**config.mk**
```make
export PLATFORM = ihp-sg13g2
export DESIGN_NAME = rtc_timer_array
export DESIGN_NICKNAME = d
export VERILOG_FILES = /design/src/rtl/rtc_timer_array.sv
export SDC_FILE = /design/constraint.sdc
export NUM_CORES = 1
export LEC_CHECK = 0
export BUFFER_PORTS_ARGS = -buffer_cell sg13g2_buf_2
export CAP_MARGIN = 20
export CORE_MARGIN = 22
export CORE_UTILIZATION = 45
export DETAILED_ROUTE_END_ITERATION = 16
export PLACE_DENSITY = 0.77
export SYNTH_ARGS = -nofsm -noshare
export SYNTH_HDL_FRONTEND = slang
export SYNTH_SLANG_ARGS = --single-unit
```
**constraint.sdc**
```tcl
create_clock -name clk_i -period 3.15 [get_ports clk_i]
set_input_delay 0.4725 -clock clk_i [delete_from_list [all_inputs] [get_ports clk_i]]
set_output_delay 0.4725 -clock clk_i [all_outputs]
set_load 0.1 [all_outputs]
```
**src/rtl/rtc_timer_array.sv**
```systemverilog
// rtc_timer_array: calibrated tick prescaler feeding N one-shot/periodic timers with sticky, maskable event flags
//   clk_i / rstn_i          : RTC clock, asynchronous active-low reset
//   calibre_*               : prescaler calibration load, value in (cycles per tick - 1) and readback
//   timer_update/enable/mode: per-channel load strobe, run level, mode (0 one-shot, 1 periodic)
//   timer_target_i/value_o  : per-channel target in / count out, channel k at [k*TIMER_W +: TIMER_W]
//   event_mask/flag_clr/flag: per-channel event mask, write-1-to-clear strobe, sticky flags
//   tick_o / event_o        : one-cycle tick pulse, OR of masked flags
module rtc_timer_array #(
    parameter int N_TIMERS = 4,
    parameter int TIMER_W  = 17,
    parameter int CAL_W    = 16
) (
    input  logic                         clk_i,
    input  logic                         rstn_i,
    input  logic                         calibre_update_i,
    input  logic [CAL_W-1:0]             calibre_sec_cnt_i,
    output logic [CAL_W-1:0]             calibre_sec_cnt_o,
    input  logic [N_TIMERS-1:0]          timer_update_i,
    input  logic [N_TIMERS-1:0]          timer_enable_i,
    input  logic [N_TIMERS-1:0]          timer_mode_i,
    input  logic [N_TIMERS*TIMER_W-1:0]  timer_target_i,
    output logic [N_TIMERS*TIMER_W-1:0]  timer_value_o,
    input  logic [N_TIMERS-1:0]          event_mask_i,
    input  logic [N_TIMERS-1:0]          event_flag_clr_i,
    output logic [N_TIMERS-1:0]          event_flag_o,
    output logic                         tick_o,
    output logic                         event_o
);
    typedef enum logic [1:0] {IDLE, RUN, DONE} state_t;

    logic [CAL_W-1:0]   cnt_q, cnt_d, cal_q, cal_d;
    logic               tick_q, tick_d;
    state_t             state_q [N_TIMERS];
    state_t             state_d [N_TIMERS];
    logic [TIMER_W-1:0] val_q [N_TIMERS];
    logic [TIMER_W-1:0] val_d [N_TIMERS];
    logic [TIMER_W-1:0] tgt_q [N_TIMERS];
    logic [TIMER_W-1:0] tgt_d [N_TIMERS];
    logic [N_TIMERS-1:0] mode_q, mode_d, flag_q, flag_d;

    // A calibration load restarts the period and swallows that cycle's compare
    always_comb begin
        cal_d  = calibre_update_i ? calibre_sec_cnt_i : cal_q;
        tick_d = !calibre_update_i && (cnt_q == cal_q);
        cnt_d  = (calibre_update_i || cnt_q == cal_q) ? '0 : cnt_q + 1'b1;
    end

    always_comb begin
        for (int k = 0; k < N_TIMERS; k++) begin
            state_d[k] = state_q[k];
            val_d[k]   = val_q[k];
            tgt_d[k]   = tgt_q[k];
            mode_d[k]  = mode_q[k];
            flag_d[k]  = flag_q[k] & ~event_flag_clr_i[k];
            if (timer_update_i[k]) begin
                tgt_d[k]   = timer_target_i[k*TIMER_W +: TIMER_W];
                mode_d[k]  = timer_mode_i[k];
                val_d[k]   = '0;
                state_d[k] = timer_enable_i[k] ? RUN : IDLE;
            end else begin
                case (state_q[k])
                    IDLE: if (timer_enable_i[k] && val_q[k] < tgt_q[k]) state_d[k] = RUN;
                    RUN: begin
                        if (!timer_enable_i[k]) begin
                            state_d[k] = IDLE;
                        end else if (tick_q) begin
                            // Target 0 is excluded so the free-running wrap to 0 never counts as expiry
                            if (tgt_q[k] != '0 && val_q[k] + 1'b1 == tgt_q[k]) begin
                                flag_d[k]  = 1'b1;
                                val_d[k]   = mode_q[k] ? '0 : tgt_q[k];
                                state_d[k] = mode_q[k] ? RUN : DONE;
                            end else begin
                                val_d[k] = val_q[k] + 1'b1;
                            end
                        end
                    end
                    DONE: begin
                        if (!timer_enable_i[k]) begin
                            state_d[k] = IDLE;
                            val_d[k]   = '0;
                        end
                    end
                    default: state_d[k] = IDLE;
                endcase
            end
        end
    end

    always_ff @(posedge clk_i or negedge rstn_i) begin
        if (!rstn_i) begin
            cnt_q  <= '0;
            cal_q  <= CAL_W'(15'h7FFF);
            tick_q <= 1'b0;
            mode_q <= '0;
            flag_q <= '0;
            for (int k = 0; k < N_TIMERS; k++) begin
                state_q[k] <= IDLE;
                val_q[k]   <= '0;
                tgt_q[k]   <= '0;
            end
        end else begin
            cnt_q  <= cnt_d;
            cal_q  <= cal_d;
            tick_q <= tick_d;
            mode_q <= mode_d;
            flag_q <= flag_d;
            for (int k = 0; k < N_TIMERS; k++) begin
                state_q[k] <= state_d[k];
                val_q[k]   <= val_d[k];
                tgt_q[k]   <= tgt_d[k];
            end
        end
    end

    for (genvar g = 0; g < N_TIMERS; g++) begin : g_val
        assign timer_value_o[g*TIMER_W +: TIMER_W] = val_q[g];
    end

    assign calibre_sec_cnt_o = cal_q;
    assign tick_o            = tick_q;
    assign event_flag_o      = flag_q;
    assign event_o           = |(flag_q & event_mask_i);
endmodule

```
# [After elaboration in Yosys (flattened, before gate mapping)]
# Cells that the tools add are included.
[totals] reg_bits=185 inputBits=107 out_inout_bits=90 wordCells=192
[op_classes] addsub=5 order_cmp=4 eq_ne=37 mux=85 bitwise_logic=9 n_reduce_logical=32
[op_table] op="$mux W17" count=24
[op_table] op="$pmux W17 S2" count=4
[op_table] op="$add A17 B1 Y17 const B" count=4
[op_table] op="$eq A17 B17 Y1" count=4
[op_table] op="$lt A17 B17 Y1" count=4
[op_table] op="$reduce_bool A17 Y1" count=4
[op_table] op="$mux W2" count=28
[op_table] op="$ne A3 B3 Y1 const B" count=16
[op_table] op="$ne A4 B4 Y1 const B" count=8
[op_table] op="$reduce_and A4 Y1" count=8
[op_table] op="$mux W1" count=24
[op_table] op="$pmux W2 S3" count=4
[op_table] op="$add A16 B1 Y16 const B" count=1
[op_table] op="$eq A16 B16 Y1" count=1
[op_table] op="$mux W16" count=1
[op_table] op="$reduce_bool A3 Y1" count=4
[op_table] op="$logic_and A1 B1 Y1" count=9
[op_table] op="$eq A2 B1 Y1 const B" count=4
[op_table] op="$eq A2 B2 Y1 const B" count=4
[op_table] op="$logic_not A2 Y1" count=4
[op_table] op="$and A1 B1 Y1" count=4
[op_table] op="$and A4 B4 Y4" count=1
[op_table] op="$not A1 Y1" count=4
[op_table] op="$reduce_or A4 Y1" count=1
[op_table] op="2 further kinds" count=2

# [Longest topological paths before layout]
# Gate-level depths: netlist of the first run.
[depth] word_depth=8 ltp_mapped=14 depth_no_buf=8

# [Worst setup path after synthesis of the first run]
# No wires, ideal clock.
[synth_path] kind="register to register" startpoint="register val_q (netlist bit timer_value_o[55])" endpoint="register val_q (netlist bit timer_value_o[52])" setup_time_ns=0.126 arrival_time_ns=2.138 required_ns=3.024 slack_ns=0.886 stages_incl_launch_ff=13 path_buffers=4 period_less_slack_ns=2.264 path_cell_list="dfrbpq_1 > buf_4 > nand4_1 > buf_2 > nor4_2 > mux2_1 > or4_1 > a221oi_1 > nand3_1 > buf_8 > buf_8 > mux2_1 > nand3_1"
[synth_between] elab_chain_len=8
[synth_rtl] item="from (decl)" line="35" rtl="logic [TIMER_W-1:0] val_q [N_TIMERS];"
[synth_rtl] item="from (signal, indexed assignment)" line="109" rtl="val_q[k] <= val_d[k];"
[synth_rtl] item="$add A17 B1 Y17" line="68" rtl="if (tgt_q[k] != '0 && val_q[k] + 1'b1 == tgt_q[k]) begin"
[synth_rtl] item="$eq A17 B17 Y1" line="68"
[synth_rtl] item="$logic_and A1 B1 Y1" line="68"
[synth_rtl] item="$mux W17" line="68"
[synth_rtl] item="$mux W17" line="66" rtl="end else if (tick_q) begin"
[synth_rtl] item="$mux W17" line="64" rtl="if (!timer_enable_i[k]) begin"
[synth_rtl] item="$pmux W17 S2" line="61" rtl="case (state_q[k])"
[synth_rtl] item="$mux W17" line="55" rtl="if (timer_update_i[k]) begin"
# No other way between the ends. The select of a mux whose other input is x is not followed.
# A chain may end at the register's enable or synchronous reset.

# [Worst setup path in the final report of the first run]
[layout_path] startpoint="register val_q (netlist bit timer_value_o[41])" endpoint="register val_q (netlist bit timer_value_o[39])"
# Same word-level chain as after synthesis.

==> metrics, run 1 <==
vias in the first global route 12,705; Yosys top cell area share 36.9%; GR Util All Layers 9.66%; top_reg_cell synth dfrbpq_1; final global-route overflow total 0; drt via density 6.88; Final Util 49.8%; fin worst setup slack 0.388 ns; final non-filler cell total 1,911; DR DRC count 0; CP bufs+invs 4; TritonCTS clock tree done; initial drt markers 995; post-route ant nets 0; drt total wl 57.5 mm; Hold Crit Class in -> reg; syn nets 1,851; Post-CTS Setup Bufs 0; max-fanout violation count 1; Worst Path Max Fanout 7; DP Worst Slack 0.513 ns; Final Cycle Share 87.7%; die width 278 um; Ports 197; Yosys reg bits 185; Hold-fix buffers, CTS 0; Clock Pin Slew Worst Setup and Hold Paths 0.03 ns; multi-input logic area 0.0127 mm2; number of library cell types mapped by synthesis 33; dpl cells 1,855; Clk Latency, worst-skew pair 0.38 ns; failing checks fanout limit; Final setup violation count 0; nets 2,013; CTS H-tree depth 5; CTS resizes 0; Max IR drop VDD 0.00630 V; Area growth syn-to-layout 8.98%; CP peak stage delay 0.37 ns; Die Ht 278 um; Synth top cells by count dfrbpq_1 (185), buf_1 (164), nand2_1 (145); clk root buf buf_8; routed via count 13,144; row count 61; Core Area 0.0538 mm2; Num CTS Buffers 49; Design Power 6.26 mW; layout cell share with drive strength beyond 1 13.4%; synth top area cells dfrbpq_1 (37%), buf_1 (4.8%), nand2_1 (4.3%), mux2_1 (4.2%), o21ai_1 (4.1%); max cap viols 0; register area share after synthesis 36.9%; syn_area_per_cell 14.1 um2; Worst-Margin Slew 0.488 ns; RSZ-0062 raised after global routing no; slew margin rel. 80.5%; Final min period 2.76 ns; n_taps 0; yosys warns 1; count of final max-slew check failures 0; Mapped Area 0.0246 mm2; # fillers 3,130; upper clock frequency limit 362 MHz; CP required 3.41 ns; Setup Skew 0.00616 ns; Final Hold Viols 0; initial antenna violation count 0; CP max stage cell nand4_1; wire per inst 30.1 um; outcome complete, but fails checks; Setup TNS Final 0 ns; kind of cell adding the most delay to the critical path simple AND/OR/NAND/NOR gates; die area 0.0771 mm2; n_diodes 0; Detail Placement HPWL 45.5 mm; most numerous cell in the Yosys netlist dfrbpq_1; register area 0.00906 mm2; Initial Util 45.7%; clk sinks 185; Placer Congestion 0.534; Port Buffers 196; CTS max path bufs 3; CP arrival 3.03 ns; Setup crit end kind register; worst path cell trace nand4_1, nor4_2, buf_1, mux2_1, nor2_1, nand4_1, nor3_2, buf_1, buf_1, buf_1, o21ai_1, or3_1; first-pass GRT wire length 88.6 mm; drt pass-1 iters 5; crit path launch type register; Cells after Synth 1,744; Power Density 234 mW/mm2; largest net degree at the start of global routing 17; Leak 1830 nW; leading area contributor after synthesis dfrbpq_1; CP Class reg -> reg; Most common cell on crit path buf_1
==> routing by layer <==
| metal | GRT usage [%] | wire [um] |
|---|---|---|
| Metal2 | 24.5 | 29300 |
| Metal3 | 14.9 | 25200 |
| Metal4 | 0.319 | 2970 |
| Metal5 | 0 | 57 |
==> final timing paths <==
| check | slack (ns) | to | start | cells after the start |
|---|---|---|---|---|
| worst max-delay path | 0.39 | timer_value_o[39] | timer_value_o[41] | 12 |
| max in group asynchronous | 1.96 | timer_value_o[35] | rstn_i | 4 |
| worst min-delay path | 0.22 | calibre_sec_cnt_o[5] | calibre_sec_cnt_i[5] | 2 |
| worst max register to register | 0.39 | timer_value_o[39] | timer_value_o[41] | 12 |
| min in group asynchronous | 0.39 | timer_value_o[17] | rstn_i | 1 |
| worst min register to register | 0.29 | state_q[3] | state_q[3] | 2 |
==> power by group <==
part,internal [mW],switching (mW)
combinational,0.217,0.344
clock,1.52,0.790
sequential,3.28,0.113
total,5.01,1.25
==> cell type report <==
type / count / area share, %
repair buffers: 351 / 10.9
clock buffers: 49 / 5.62
multi-input cells: 1217 / 47.4
flip-flops and latches: 185 / 33.9
inverters: 102 / 2.07
clock inverters: 7 / 0.142
==> state kept, by name, summed over array words and instances (netlist names) <==
signal / cells
calibre_sec_cnt_o: 16
cnt_q: 16
event_flag_o: 4
mode_q: 4
state_q: 8
tgt_q: 68
tick_o: 1
timer_value_o: 68
==> logic make-up (layout without fill, tap and decap cells) <==
kind of cell | after synthesis | in the layout | share of synthesized area [%]
buffers and inverters | 342 | 509 | 11.4
DFF | 185 | 185 | 36.9
AOI/OAI and AO/OA | 259 | 259 | 10.8
xor gates and xnor gates | 98 | 98 | 5.79
and+or+nand+nor | 803 | 803 | 30.9
muxes | 57 | 57 | 4.21
==> stage by stage <==
| stage | cell area (um2) | hold slack [ns] |
|---|---|---|
| after floorplan | 24600 | 0.266 |
| after global placement | 25200 | 0.289 |
| after detailed placement | 25200 | 0.288 |
| after CTS | 26800 | 0.193 |
| after global routing | 26800 | 0.181 |
| final | 26800 | 0.225 |
==> placed cells by master, fill, tap and decap left out, types with 68 or more instances in the layout <==
cell type | Yosys | routed
nand4_1 | 70 | 70
inv_1 | 102 | 109
o21ai_1 | 112 | 112
buf_2 | 36 | 198
nand2_1 | 145 | 145
nor4_1 | 68 | 68
buf_1 | 164 | 153
dfrbpq_1 | 185 | 185
nand3_1 | 98 | 98
nor2_1 | 104 | 104
Note: power is estimated with default switching activity, not from simulation.
==> inputs of run 2 (changes only) <==
--- a/config.mk
+++ b/config.mk
@@ -5,6 +5,7 @@
 export SDC_FILE = /design/constraint.sdc
 export NUM_CORES = 1
 export LEC_CHECK = 0
+export ABC_AREA = 1
 export BUFFER_PORTS_ARGS = -buffer_cell sg13g2_buf_2
 export CAP_MARGIN = 20
 export CORE_MARGIN = 22
==> metrics, run 2 <==
GR Util All Layers 8.95% (-0.71 points); row count 61 (unchanged); Worst Path Max Fanout 8 (+1); leading area contributor after synthesis dfrbpq_1; layout cell share with drive strength beyond 1 13.7% (+0.23 points); Min Hold Slack 0.223 ns (-0.00165 ns); n_diodes 0 (unchanged); RSZ-0062 raised after global routing no; vias in the first global route 12,638 (-0.53%); TritonCTS clock tree done; Yosys reg bits 185 (unchanged); Final Hold Viols 0 (unchanged); Placer Congestion 0.533 (-0.15%); Clk Latency, worst-skew pair 0.38 ns (about the same); wire per inst 24.7 um (-18%); initial antenna violation count 1 (+1); CTS max path bufs 3 (unchanged); count of final max-slew check failures 0 (unchanged); die area 0.0764 mm2 (-0.93%); Cells after Synth 1,940 (+11%); Leak 1800 nW (-1.8%); upper clock frequency limit 359 MHz (-0.91%); DR WL Metal3 22.7 mm (-9.8%); Setup crit end kind register; syn_area_per_cell 12.5 um2 (-11%); Metal4 Routed Length 2.78 mm (-6.4%); Hold-fix buffers, CTS 0 (unchanged); Port Buffers 196 (unchanged); DR DRC count 0 (unchanged); routed via count 12,811 (-2.5%); register area share after synthesis 37.3% (+0.41 points); xor/xnor share of the synthesized area 6.22% (+0.42 points); Mapped Area 0.0243 mm2 (-1.1%); highest-count cells in the layout ignoring fill and taps nand2_1 (598), inv_1 (206), buf_2 (196), dfrbpq_1 (185), nor2_1 (140); CP required 3.41 ns (about the same); top_reg_cell synth dfrbpq_1; multiplexer share of the synthesized area 0.896% (-3.3 points); clk root buf buf_8; Design Power 6.42 mW (+2.5%); yosys warns 1 (unchanged); CTS H-tree depth 5 (unchanged); CTS resizes 0 (unchanged); Worst-Margin Slew 0.357 ns (-0.131 ns); syn nets 2,047 (+11%); simple-gate area share of the yosys netlist 35.9% (+5.0 points); Clock Pin Slew Worst Setup and Hold Paths 0.03 ns (about the same); number of library cell types mapped by synthesis 30 (-9.1%); Hold Crit Class in -> reg; compound-gate portion of the synthesized area 7.39% (-3.4 points); Detail Placement HPWL 41.8 mm (-8.1%); max-fanout violation count 1 (unchanged); n_taps 0 (unchanged); die width 276 um (-0.47%); Num CTS Buffers 49 (unchanged); drt via density 6.02 (-12%); Die Ht 276 um (-0.47%); most numerous cell in the Yosys netlist nand2_1; Power Density 242 mW/mm2 (+3.2%); Post-CTS Setup Bufs 0 (unchanged); Synth top cells by count nand2_1 (598), inv_1 (199), dfrbpq_1 (185); Setup Skew 0.0115 ns (+0.00535 ns); highest metal used Metal5; final global-route overflow total 0 (unchanged); most common cell after layout, fill and taps aside nand2_1; Final min period 2.79 ns (+0.0253 ns); initial drt markers 810 (-19%); synth top area cells dfrbpq_1 (37%), nand2_1 (18%), xnor2_1 (5.4%), inv_1 (4.5%), o21ai_1 (4.3%); slew margin rel. 85.8% (+5.2 points); final non-filler cell total 2,127 (+11%); drt total wl 52.5 mm (-8.7%); dpl cells 2,071 (+12%); CP arrival 3.04 ns (about the same); Ports 197 (unchanged); CP Class reg -> reg; clk sinks 185 (unchanged); largest family of logic cells by synthesized area simple AND/OR/NAND/NOR gates; post-route ant nets 0 (unchanged); Setup TNS Final 0 ns (unchanged); nets 2,229 (+11%); Final Cycle Share 88.5% (+0.80 points); Metal2 wire length 27.1 mm (-7.8%); Final setup violation count 0 (unchanged); failing checks fanout limit; Yosys top cell area share 37.3% (+0.41 points); outcome complete, but fails checks; Area growth syn-to-layout 9.40%; Max IR drop VDD 0.00803 V (+28%); first-pass GRT wire length 82.3 mm (-7.1%); crit path launch type register; Core Area 0.0535 mm2 (-0.62%); max cap viols 0 (unchanged); Initial Util 45.4% (-0.23 points); Final Util 49.7% (-0.057 points); largest net degree at the start of global routing 17 (unchanged); drt pass-1 iters 5 (unchanged)
## run 2: cell type report
class                   instances  area [um2]
repair buffers                315        2640
clock buffers                  49        1500
inverters                     199        1080
flip-flops and latches        185        9060
multi-input cells            1372       12200
clock inverters                 7        38.1
fillers                      3226       26900
## run 2: cells by family (layout without fill, tap and decap cells)
group / after synthesis / in the layout
XOR/XNOR: 104 / 104
multiplexers: 12 / 12
AO/OA/AOI/OAI: 190 / 190
buffers and inverters: 383 / 570
AND/OR/NAND/NOR: 1066 / 1066
flip-flops: 185 / 185
## run 2: path summary, 6_finish.rpt
path	from	endpoint	slack [ns]	cells past startpoint
min in group asynchronous	rstn_i	cnt_q[7]	0.53	2
hold reg to reg	cnt_q[0]	cnt_q[0]	0.28	1
setup reg to reg	timer_value_o[51]	timer_value_o[57]	0.36	16
max in group asynchronous	rstn_i	timer_value_o[61]	1.88	4
hold / removal	calibre_sec_cnt_i[13]	calibre_sec_cnt_o[13]	0.22	2
setup / recovery	timer_value_o[51]	timer_value_o[57]	0.36	16
## run 2: power by group
group	internal [mW]	switching (mW)
logic	0.227	0.470
registers	3.31	0.102
clock network	1.52	0.796
## run 2: routing by layer
metal	up-vias	track usage, %
Metal2	5751	22.6
Metal4	2	0.220
Metal1	6630	-
Metal5	-	0
Metal3	428	13.9
## run 2: worst max-delay path: stages, from the launching register on
cell      delay [ns]
dfrbpq_1        0.28
nand2_2         0.12
nor3_2          0.19
nand4_1         0.24
nor3_2          0.14
nand4_1         0.32
nor3_2          0.30
nand3_1         0.15
nand2_1         0.07
nand2_2         0.07
nand2_2         0.08
buf_1           0.18
buf_1           0.20
nand4_1         0.16
nand2_1         0.06
nand2_1         0.05
nand2_1         0.04
## run 2: through the flow
step | area (um2) | worst slack (ns)
after CTS | 26600 | 0.352
after detailed placement | 25000 | 0.395
after floorplan | 24300 | 0.677
final | 26600 | 0.363
after global routing | 26600 | 0.0779
after global placement | 25000 | 0.509
==> inputs of run 3 (changes only) <==
--- a/config.mk
+++ b/config.mk
@@ -8,7 +8,6 @@
 export ABC_AREA = 1
 export BUFFER_PORTS_ARGS = -buffer_cell sg13g2_buf_2
 export CAP_MARGIN = 20
-export CORE_MARGIN = 22
 export CORE_UTILIZATION = 45
 export DETAILED_ROUTE_END_ITERATION = 16
 export PLACE_DENSITY = 0.77
==> metrics, run 3 (synthesis gave the netlist of run 2 again) <==
max cap viols 0 (unchanged); Initial Util 45.4% (unchanged); CP Class reg -> reg; initial drt markers 835 (+3.1%); outcome complete, but fails checks; Core Area 0.0535 mm2 (unchanged); clk sinks 185 (unchanged); die area 0.0715 mm2 (-6.4%); Power Density 241 mW/mm2 (-0.40%); # fillers 3,190 (-1.1%); Most common cell on crit path nand2_1; n_taps 0 (unchanged); slew margin rel. 87.7% (+1.9 points); Metal2 wire length 27.0 mm (-0.35%); routed via count 12,874 (+0.49%); Clk Latency, worst-skew pair 0.38 ns (about the same); Placer Congestion 0.519 (-2.6%); kind of cell adding the most delay to the critical path simple AND/OR/NAND/NOR gates; Final min period 2.73 ns (-0.0525 ns); worst path cell trace nand3_1, nor3_2, nand4_1, nor3_2, nand3_1, nor3_2, buf_1, nand4_1, nand2_2, nand2_1, nand3_1, buf_1, nand2_1, nand2_1, nand2_1, nand2_1; Setup crit end kind register; drt via density 6.04 (+0.35%); GR Util All Layers 9.36% (+0.41 points); drt pass-1 iters 5 (unchanged); CP required 3.41 ns (about the same); CTS max path bufs 3 (unchanged); CP peak stage delay 0.25 ns (-0.07 ns); number of cells on the critical path 16 (unchanged); failing checks fanout limit; CP bufs+invs 2 (unchanged); Worst Path Max Fanout 8 (unchanged); count of final max-slew check failures 0 (unchanged); row count 61 (unchanged); post-route cell area 0.0266 mm2 (+0.14%); vias in the first global route 12,677 (+0.31%); Final setup violation count 0 (unchanged); flop2flop setup slack 0.42 ns (+0.05 ns); Die Ht 267 um (-3.3%); CP max stage cell dfrbpq_1; highest-count cells in the layout ignoring fill and taps nand2_1 (598), inv_1 (206), buf_2 (196), dfrbpq_1 (185), nor2_1 (140); Area growth syn-to-layout 9.55%; Detail Placement HPWL 41.0 mm (-2.0%); layout cell share with drive strength beyond 1 13.8% (+0.075 points); n_diodes 0 (unchanged); CP arrival 2.99 ns (-0.05 ns); initial antenna violation count 0 (-1); TritonCTS clock tree done; first-pass GRT wire length 81.6 mm (-0.80%); Final Cycle Share 86.8% (-1.7 points); Final Hold Viols 0 (unchanged); largest net degree at the start of global routing 17 (unchanged); Min Hold Slack 0.225 ns (+0.00211 ns); worst setup path startpoint timer_value_o[17]; Setup Skew 0.00846 ns (-0.00305 ns); die width 267 um (-3.3%); nets 2,232 (+0.13%); final global-route overflow total 0 (unchanged); Reg2Reg Capture Point timer_value_o[23]; Num CTS Buffers 49 (unchanged); Worst-Margin Slew 0.308 ns (-0.0489 ns); DR WL Metal3 22.5 mm (-1.0%); dpl cell area 0.0250 mm2 (about the same); CTS H-tree depth 5 (unchanged); Leak 1810 nW (+0.50%); max-fanout violation count 1 (unchanged); Metal4 Routed Length 2.08 mm (-25%); crit path launch type register; most common cell after layout, fill and taps aside nand2_1; RSZ-0062 raised after global routing no; drt total wl 51.5 mm (-1.9%); clk root buf buf_8; Port Buffers 196 (unchanged); worst r2r src timer_value_o[17]; R2R cell count 16 (unchanged); Max IR drop VDD 0.0103 V (+29%); Setup crit end timer_value_o[23]; Clock Pin Slew Worst Setup and Hold Paths 0.03 ns (about the same); post-route ant nets 0 (unchanged); wire per inst 24.2 um (-2.1%); DR DRC count 0 (unchanged); Ports 197 (unchanged); Hold Crit Class in -> reg; upper clock frequency limit 366 MHz (+1.9%); Setup TNS Final 0 ns (unchanged)
==> run 3: routing by layer <==
| layer | global-route usage [%] | share of wire, % |
|---|---|---|
| Metal5 | 0 | 0.037 |
| Metal3 | 14.5 | 44 |
| Metal4 | 0.180 | 4.0 |
| Metal2 | 23.7 | 52 |
==> run 3: layout make-up <==
| cell class | instances | area (um2) | area share (%) |
|---|---|---|---|
| clock buffers | 49 | 1500 | 5.65 |
| clock inverters | 7 | 38.1 | 0.143 |
| inverters | 199 | 1080 | 4.07 |
| multi-input cells | 1372 | 12200 | 46.0 |
| flip-flops and latches | 185 | 9060 | 34.1 |
| repair buffers | 318 | 2680 | 10.1 |
==> run 3: timing repair <==
action	4_1_cts	5_1_grt
setup buffers	0	5
gates resized for setup	0	0
setup endpoints to repair	0	6
hold buffers	0	0
==> run 3: power breakdown <==
| group | switching, mW | total [mW] | internal, mW |
|---|---|---|---|
| registers | 0.106 | 3.41 | 3.31 |
| logic | 0.464 | 0.691 | 0.226 |
| clock network | 0.779 | 2.30 | 1.52 |
| total | 1.35 | 6.40 | 5.05 |
==> run 3: worst register-to-register path, stage by stage (launching register included) <==
cell,delay (ns)
dfrbpq_1,0.25
nand3_1,0.21
nor3_2,0.21
nand4_1,0.20
nor3_2,0.14
nand3_1,0.22
nor3_2,0.13
buf_1,0.19
nand4_1,0.17
nand2_2,0.08
nand2_1,0.19
nand3_1,0.17
buf_1,0.21
nand2_1,0.10
nand2_1,0.06
nand2_1,0.06
nand2_1,0.04
==> run 3: how the worst min path moves through the flow <==
stage                          start               endpoint  slack (ns)  cells after the start
2_1_floorplan               cnt_q[0]               cnt_q[0]        0.26                      1
3_3_place_gp                cnt_q[0]               cnt_q[0]        0.27                      1
3_5_place_dp                cnt_q[0]               cnt_q[0]        0.28                      1
4_1_cts         calibre_sec_cnt_i[2]   calibre_sec_cnt_o[2]        0.19                      2
5_1_grt        calibre_sec_cnt_i[13]  calibre_sec_cnt_o[13]        0.18                      2
6_report        calibre_sec_cnt_i[0]   calibre_sec_cnt_o[0]        0.23                      2
==> run 3: through the flow <==
stage          cells  power [mW]  utilization, %  worst slack, ns
2_1_floorplan   1940        3.93               -            0.677
3_3_place_gp    2069        4.11            46.8            0.418
3_5_place_dp    2069        4.13            46.8            0.374
4_1_cts         2125        6.44            49.7            0.358
5_1_grt         2130        6.62            49.8            0.211
6_report        2130        6.40            49.8            0.415
